File: config.mk
export PLATFORM = asap7
export DESIGN_NAME = apb_ucpd_rx_fifo
export DESIGN_NICKNAME = d
export VERILOG_FILES = /design/src/rtl/apb_ucpd_rx_fifo.sv
export SDC_FILE = /design/constraint.sdc
export NUM_CORES = 1
export LEC_CHECK = 0
export BUFFER_PORTS_ARGS = -buffer_cell BUFx2_ASAP7_75t_R
export CAP_MARGIN = 10
export CORE_ASPECT_RATIO = 1.75
export CORE_MARGIN = 1
export CORE_UTILIZATION = 45
export CORNER = WC
export CTS_CLUSTER_SIZE = 25
export DETAILED_ROUTE_END_ITERATION = 16
export HOLD_SLACK_MARGIN = 2.0
export PLACE_DENSITY = 0.67
export SYNTH_ARGS = -nofsm -noshare
export SYNTH_HDL_FRONTEND = slang
export SYNTH_SLANG_ARGS = --single-unit
export TNS_END_PERCENT = 100
File: constraint.sdc
# times in ps, capacitances in fF
create_clock -name ic_clk -period 680 [get_ports ic_clk]
set_input_delay 204 -clock ic_clk [delete_from_list [all_inputs] [get_ports ic_clk]]
set_output_delay 204 -clock ic_clk [all_outputs]
set_load 10 [all_outputs]
File: src/rtl/apb_ucpd_rx_fifo.sv
// rtl/apb_ucpd_rx_fifo.sv - UCPD receive byte FIFO with payload count and sticky RX flags
module apb_ucpd_rx_fifo #(
  parameter int DEPTH = 4,
  parameter int AW    = 2
) (
  input  logic          ic_clk,
  input  logic          ic_rst_n,
  input  logic          ucpden,
  input  logic [7:0]    rx_byte,
  input  logic          rx_byte_vld,
  input  logic          rx_msg_end,
  input  logic          rx_crc_ok,
  input  logic          rx_msg_abort,
  input  logic          rxdr_rd,
  input  logic          clr_rxovr,
  input  logic          clr_rxmsgend,
  output logic [7:0]    rxdr,
  output logic          rxne,
  output logic [AW:0]   rx_level,
  output logic [9:0]    rx_paysize,
  output logic          rxovr,
  output logic          rxmsgend,
  output logic          rxerr
);

  localparam logic [AW:0] LP_FULL    = (AW+1)'(DEPTH);
  localparam logic [9:0]  LP_PAY_MAX = 10'd1023;

  logic [7:0]    r_mem [DEPTH];
  logic [AW-1:0] r_wptr;
  logic [AW-1:0] r_rptr;
  logic [AW:0]   r_count;
  logic [9:0]    r_paysize;
  logic          r_msg_done;
  logic          r_ovr_in_msg;
  logic          r_rxovr;
  logic          r_rxmsgend;
  logic          r_rxerr;

  logic w_live;
  logic w_full;
  logic w_empty;
  logic w_pop;
  logic w_push;
  logic w_drop;
  logic w_new_msg;
  logic w_msg_end;
  logic w_oim_next;
  logic w_err_set;

  // Strobes only act when enabled and not being aborted; abort/disable win over everything.
  assign w_live     = ucpden & ~rx_msg_abort;
  assign w_full     = (r_count == LP_FULL);
  assign w_empty    = (r_count == '0);
  assign w_pop      = w_live & rxdr_rd & ~w_empty;
  // A pop in the same cycle frees the slot, so a full FIFO can still accept.
  assign w_push     = w_live & rx_byte_vld & (~w_full | rxdr_rd);
  assign w_drop     = w_live & rx_byte_vld & w_full & ~rxdr_rd;
  assign w_new_msg  = w_live & rx_byte_vld & r_msg_done;
  assign w_msg_end  = w_live & rx_msg_end;
  // Overrun history of the message being received, including this cycle's drop.
  assign w_oim_next = (r_ovr_in_msg & ~w_new_msg) | w_drop;
  assign w_err_set  = w_msg_end & (~rx_crc_ok | w_oim_next);

  // Byte storage; contents are don't-care until written, output is masked by count.
  always_ff @(posedge ic_clk) begin
    if (w_push) begin
      r_mem[r_wptr] <= rx_byte;
    end
  end

  // Pointers, occupancy and per-message bookkeeping.
  always_ff @(posedge ic_clk or negedge ic_rst_n) begin
    if (!ic_rst_n) begin
      r_wptr       <= '0;
      r_rptr       <= '0;
      r_count      <= '0;
      r_paysize    <= '0;
      r_msg_done   <= 1'b0;
      r_ovr_in_msg <= 1'b0;
    end else if (!ucpden || rx_msg_abort) begin
      r_wptr       <= '0;
      r_rptr       <= '0;
      r_count      <= '0;
      r_paysize    <= '0;
      r_msg_done   <= 1'b0;
      r_ovr_in_msg <= 1'b0;
    end else begin
      if (w_push) begin
        r_wptr <= r_wptr + AW'(1);
      end
      if (w_pop) begin
        r_rptr <= r_rptr + AW'(1);
      end
      if (w_push && !w_pop) begin
        r_count <= r_count + (AW+1)'(1);
      end else if (w_pop && !w_push) begin
        r_count <= r_count - (AW+1)'(1);
      end
      if (w_new_msg) begin
        r_paysize <= w_push ? 10'd1 : 10'd0;
      end else if (w_push && (r_paysize != LP_PAY_MAX)) begin
        r_paysize <= r_paysize + 10'd1;
      end
      if (w_msg_end) begin
        r_msg_done <= 1'b1;
      end else if (w_new_msg) begin
        r_msg_done <= 1'b0;
      end
      r_ovr_in_msg <= w_oim_next;
    end
  end

  // Sticky status flags; a set in the same cycle as its clear wins.
  always_ff @(posedge ic_clk or negedge ic_rst_n) begin
    if (!ic_rst_n) begin
      r_rxovr    <= 1'b0;
      r_rxmsgend <= 1'b0;
      r_rxerr    <= 1'b0;
    end else if (!ucpden) begin
      r_rxovr    <= 1'b0;
      r_rxmsgend <= 1'b0;
      r_rxerr    <= 1'b0;
    end else begin
      r_rxovr    <= w_drop    | (r_rxovr    & ~clr_rxovr);
      r_rxmsgend <= w_msg_end | (r_rxmsgend & ~clr_rxmsgend);
      r_rxerr    <= w_err_set | (r_rxerr    & ~clr_rxmsgend);
    end
  end

  assign rxdr       = w_empty ? 8'h00 : r_mem[r_rptr];
  assign rxne       = ~w_empty;
  assign rx_level   = r_count;
  assign rx_paysize = r_paysize;
  assign rxovr      = r_rxovr;
  assign rxmsgend   = r_rxmsgend;
  assign rxerr      = r_rxerr;

endmodule

# Yosys cells after proc, flatten, opt, wreduce, memory -nomap -nowiden
# Memory sizes are Yosys's and may differ from the RTL's.
# Index checks and enable logic that the tools add are counted.
# W data, S select, Z words.
[classes]
n_eq_ne = 2
n_reduce_logical = 13
muxes = 21
add_sub_neg = 5
bitwise_logic = 28
[op_table]
columns = ["cell", "n"]
rows = [
  ["$mux W10", 3],
  ["$and A1 B1 Y1", 14],
  ["$add A10 B1 Y10 const B", 1],
  ["$mux W1", 10],
  ["$ne A10 B10 Y1 const B", 1],
  ["$mux W3", 3],
  ["$reduce_bool A3 Y1", 3],
  ["$mux W2", 4],
  ["$mux W8", 1],
  ["$not A1 Y1", 8],
  ["$or A1 B1 Y1", 6],
  ["$add A2 B1 Y2 const B", 2],
  ["$reduce_bool A2 Y1", 2],
  ["$add A3 B1 Y3 const B", 1],
  ["$eq A3 B3 Y1 const B", 1],
  ["$logic_and A1 B1 Y1", 3],
  ["$logic_not A1 Y1", 3],
  ["$logic_not A3 Y1", 1],
  ["$sub A3 B1 Y3 const B", 1],
  ["$logic_or A1 B1 Y1", 1],
]
[totals]
out_inout_bits = 25
elab_cells = 79
ff_bits = 22
ramBits = 32
memories = 1
[memory_table]
columns = ["name", "words", "word_bits", "rd", "rd_ports_with_merged_regs", "wr", "line_no", "rtl"]
rows = [
  ["r_mem", 4, 8, 1, 0, 1, "29", "logic [7:0] r_mem [DEPTH];"],
]

# Depth between registers and ports, before layout
[depth]
word_depth = 11
mapped_depth = 8
mapped_depth_nobuf = 5

# Worst setup path before layout
# Ideal clock, no wire load.
[synth_timing]
path_kind = "reg-to-output"
start = "register r_count[2] (netlist: rx_level[2])"
end = "output rxdr[0]"
path_stages_with_launch = 4
path_buffers = 1
slack_ps = 151.5
t_arrival_ps = 324.5
path_cell_list = "DFFASRHQNx1 > NAND3x1 > BUFx2 > OA21x2"
[synth_between]
elab_chain_len = 2
[synth_rtl]
columns = ["element", "line_no", "rtl"]
rows = [
  ["from (decl)", "32", "logic [AW:0] r_count;"],
  ["from (signal assigned)", "96", "r_count <= r_count + (AW+1)'(1);"],
  ["from (signal assigned)", "98", "r_count <= r_count - (AW+1)'(1);"],
  ["$logic_not A3 Y1", "54", "assign w_empty = (r_count == '0);"],
  ["$mux W8", "131", "assign rxdr = w_empty ? 8'h00 : r_mem[r_rptr];"],
  ["to (decl)", "17", "output logic [7:0] rxdr,"],
]
# Every way passes these cells.

# Worst setup path after layout
[layout_timing]
start = "register r_rptr[0]"
end = "output rxdr[7]"
[layout_between]
elab_chain_len = 2
[layout_rtl]
columns = ["element", "line_no", "rtl"]
rows = [
  ["from (decl)", "31", "logic [AW-1:0] r_rptr;"],
  ["from (signal assigned)", "93", "r_rptr <= r_rptr + AW'(1);"],
  ["$mem_v2 Z4 W8", "-", ""],
  ["$mux W8", "131", ""],
]
# Every way passes these cells.

==> results.md <==
* Status: finished, final reports clean
* CORE AREA at 89.2 um^2
* Gate power share at 0.190
* Fillers at 493
* Nets at 389
* WS Path Type: reg2out
* Cell Area, Synth at 41.4 um^2
* CP endpoint kind: output pin
* Post-synthesis register bit count at 54
* DRT Pass-1 Iters at 4
* Max IR drop VDD at 0.809 mV
* Number of global-route vias before repair at 2717
* CTS clk-pin slew, worst paths at 45 ps
* Post-synthesis sequential area ratio at 0.427
* Synth warn at 1
* Slowest stage delay, CP at 88 ps
* Vias at 2817
* Crit path cell chain: BUFx3, NAND2x1, OA211x2, OA21x2, BUFx2
* Max clock buf depth at 2
* Fin crit share at 0.953
* Internal power at 0.0968 mW
* GR Overflow Total at 0
* First-pass GRT wire length at 1220 um
* Routability cong. at 0.555
* Worst EP required at 476 ps
* Commonest non-fill, non-tap cell in the layout: BUFx2
* Register share of total power at 0.546
* P_sw at 0.0391 mW
* Setup ws final at 31.9 ps
* Library cells used by synthesis at 37
* Relative slew margins at 0.366
* Largest net degree at the start of global routing at 35
* Clk_skew at 6.61 ps
* Clk Latency, worst-skew pair at 86 ps
* Critical Path Fanout Max at 34
* Avg WL per Cell at 1.61 um
* Min-Delay Path Class: reg2reg
* Setup repair bufs after CTS at 0
* Pins Over Slew Limit at 0
* Post-layout util at 0.528
* Num CTS Buffers at 5
* Row count at 46
* Final setup fails at 0
* Worst Max-Slew Pin Slew at 203 ps
* Post-route DRC at 0
* Share of cells above drive strength 1 at 0.368
* Leakage at 544 nW
* Slowest cell on crit path: DFFASRHQNx1
* CTS Sinks at 54
* DR iter-0 viols at 20
* # diodes at 0
* Multi-input gate area at 19.5 um^2
* DRT antenna net count at 0
* Global-route usage over all layers at 0.0702
* Crit path launch type: flop
* Synth Flop Type: DFFHQNx1
* I/O pin cnt at 43
* Clk root buf: BUFx4
* Drt total wl at 746 um
* Die area at 136 um^2
* Area grow syn2layout at 13.7%
* CTS tree: built
* Starting Density at 0.464
* Die height at 14.7 um
* Most frequent cells in the layout: BUFx2 (46), NAND2x1 (45), INVx1 (42)
* Hold buffers post-CTS at 0
* Max-cap violations at 0
* Setup TNS at 0 ps
* Post-route cell area at 47.1 um^2
* Die Width at 9.25 um
* CTS resizes at 0
* Sequential cell area at 17.7 um^2
* Htree depth at 2
* P per Cell Area at 2900 nW/um^2
* Final worst path period need at 648 ps
* Clock share of power at 0.264
* RSZ-0062 raised after global routing: no
* Syn Area/Cell at 0.131 um^2
* Net Sw Frac at 0.287
* Max Freq at 1540 MHz
* DP Area at 46.3 um^2
* Mapped Cells at 315
* Async SR Flop Fraction at 0.407
* Pre-CTS setup slack at 115 ps
* DP Wirelength at 561 um
* Final hold vios at 0
* DR vias/cell at 6.07
* Port-buffer cells at 42
* Arr. time, crit path at 444 ps
* Hold_ws at 91.4 ps
## stage by stage
step | instances | total power [mW]
floorplan | 336 | 0.0985
global placement | 456 | 0.103
detailed placement | 456 | 0.103
CTS | 464 | 0.137
global route | 464 | 0.141
finish | 464 | 0.136
## power by group through the flow
stage,Combinational (mW),Clock (mW),Sequential (mW)
after floorplan,0.0219,0,0.0766
after global placement,0.0257,0,0.0770
after detailed placement,0.0258,0,0.0770
after CTS,0.0259,0.0369,0.0746
after global routing,0.0274,0.0390,0.0749
final,0.0259,0.0360,0.0746
## worst max-delay path: cells and delay by family, from the launching register on
family / cells / cell delay (ps)
AOI/OAI and AO/OA: 2 / 97
buffers and inverters: 2 / 136
DFF: 1 / 88
and+or+nand+nor: 1 / 24
## synth_stat cells, types with 4 or more instances
library cell	instances	area, um^2
AO21x1	14	1.22
BUFx6f	4	0.583
AND2x2	9	0.787
INVx1	41	1.79
DFFASRHQNx1	22	8.34
NOR2x1	9	0.787
OA211x2	18	2.10
OR4x2	5	0.583
OAI21x1	5	0.583
OR3x1	12	1.05
OR2x2	4	0.350
NAND2x1	45	3.94
DFFHQNx1	32	9.33
OR4x1	5	0.510
OA21x2	35	3.57
BUFx2	10	0.729
AND3x1	13	1.14
## per-layer routing
| metal | vias up | wire (um) | global-route usage |
|---|---|---|---|
| M5 | 0 | 30 | 0.0294 |
| M2 | 1504 | 258 | 0.132 |
| M7 | - | 0 | 0 |
| M6 | 0 | 0 | 0 |
| M4 | 30 | 60 | 0.0242 |
| M3 | 142 | 398 | 0.155 |
| M1 | 1141 | - | - |
## registers in the layout, summed over array words and instances, names as in the netlist
name / flops
r_mem: 32
rx_paysize: 10
rx_level: 3
r_rptr: 2
r_wptr: 2
r_msg_done: 1
r_ovr_in_msg: 1
rxerr: 1
rxmsgend: 1
rxovr: 1
## logic make-up after synthesis
| family | Yosys count | synth area share |
|---|---|---|
| AOI/OAI and AO/OA | 80 | 0.207 |
| other | 1 | 0.00106 |
| DFF | 54 | 0.427 |
| buffers and inverters | 64 | 0.100 |
| and+or+nand+nor | 114 | 0.257 |
| xor gates and xnor gates | 2 | 0.00775 |
## final timing paths
check	startpoint	to	slack, ps	cells after the start
setup / recovery	r_rptr[0]	rxdr[7]	32	5
setup reg to reg	rx_level[2]	r_mem[2][7]	235	4
min in group asynchronous	ic_rst_n	rx_paysize[9]	134	1
hold reg to reg	rx_paysize[9]	rx_paysize[9]	91	1
hold / removal	rx_paysize[9]	rx_paysize[9]	91	1
max in group asynchronous	ic_rst_n	rxovr	508	1
## cell type report
type / count / share of cell area
Clock buffer: 6 / 0.0133
Clock inverter: 2 / 0.00248
Inverter: 45 / 0.0437
Multi-Input combinational cell: 196 / 0.414
Sequential cell: 54 / 0.375
Tap cell: 92 / 0.0570
Tie cell: 22 / 0.0204
Timing Repair Buffer: 47 / 0.0731
Power figures use the tool's default switching activity.
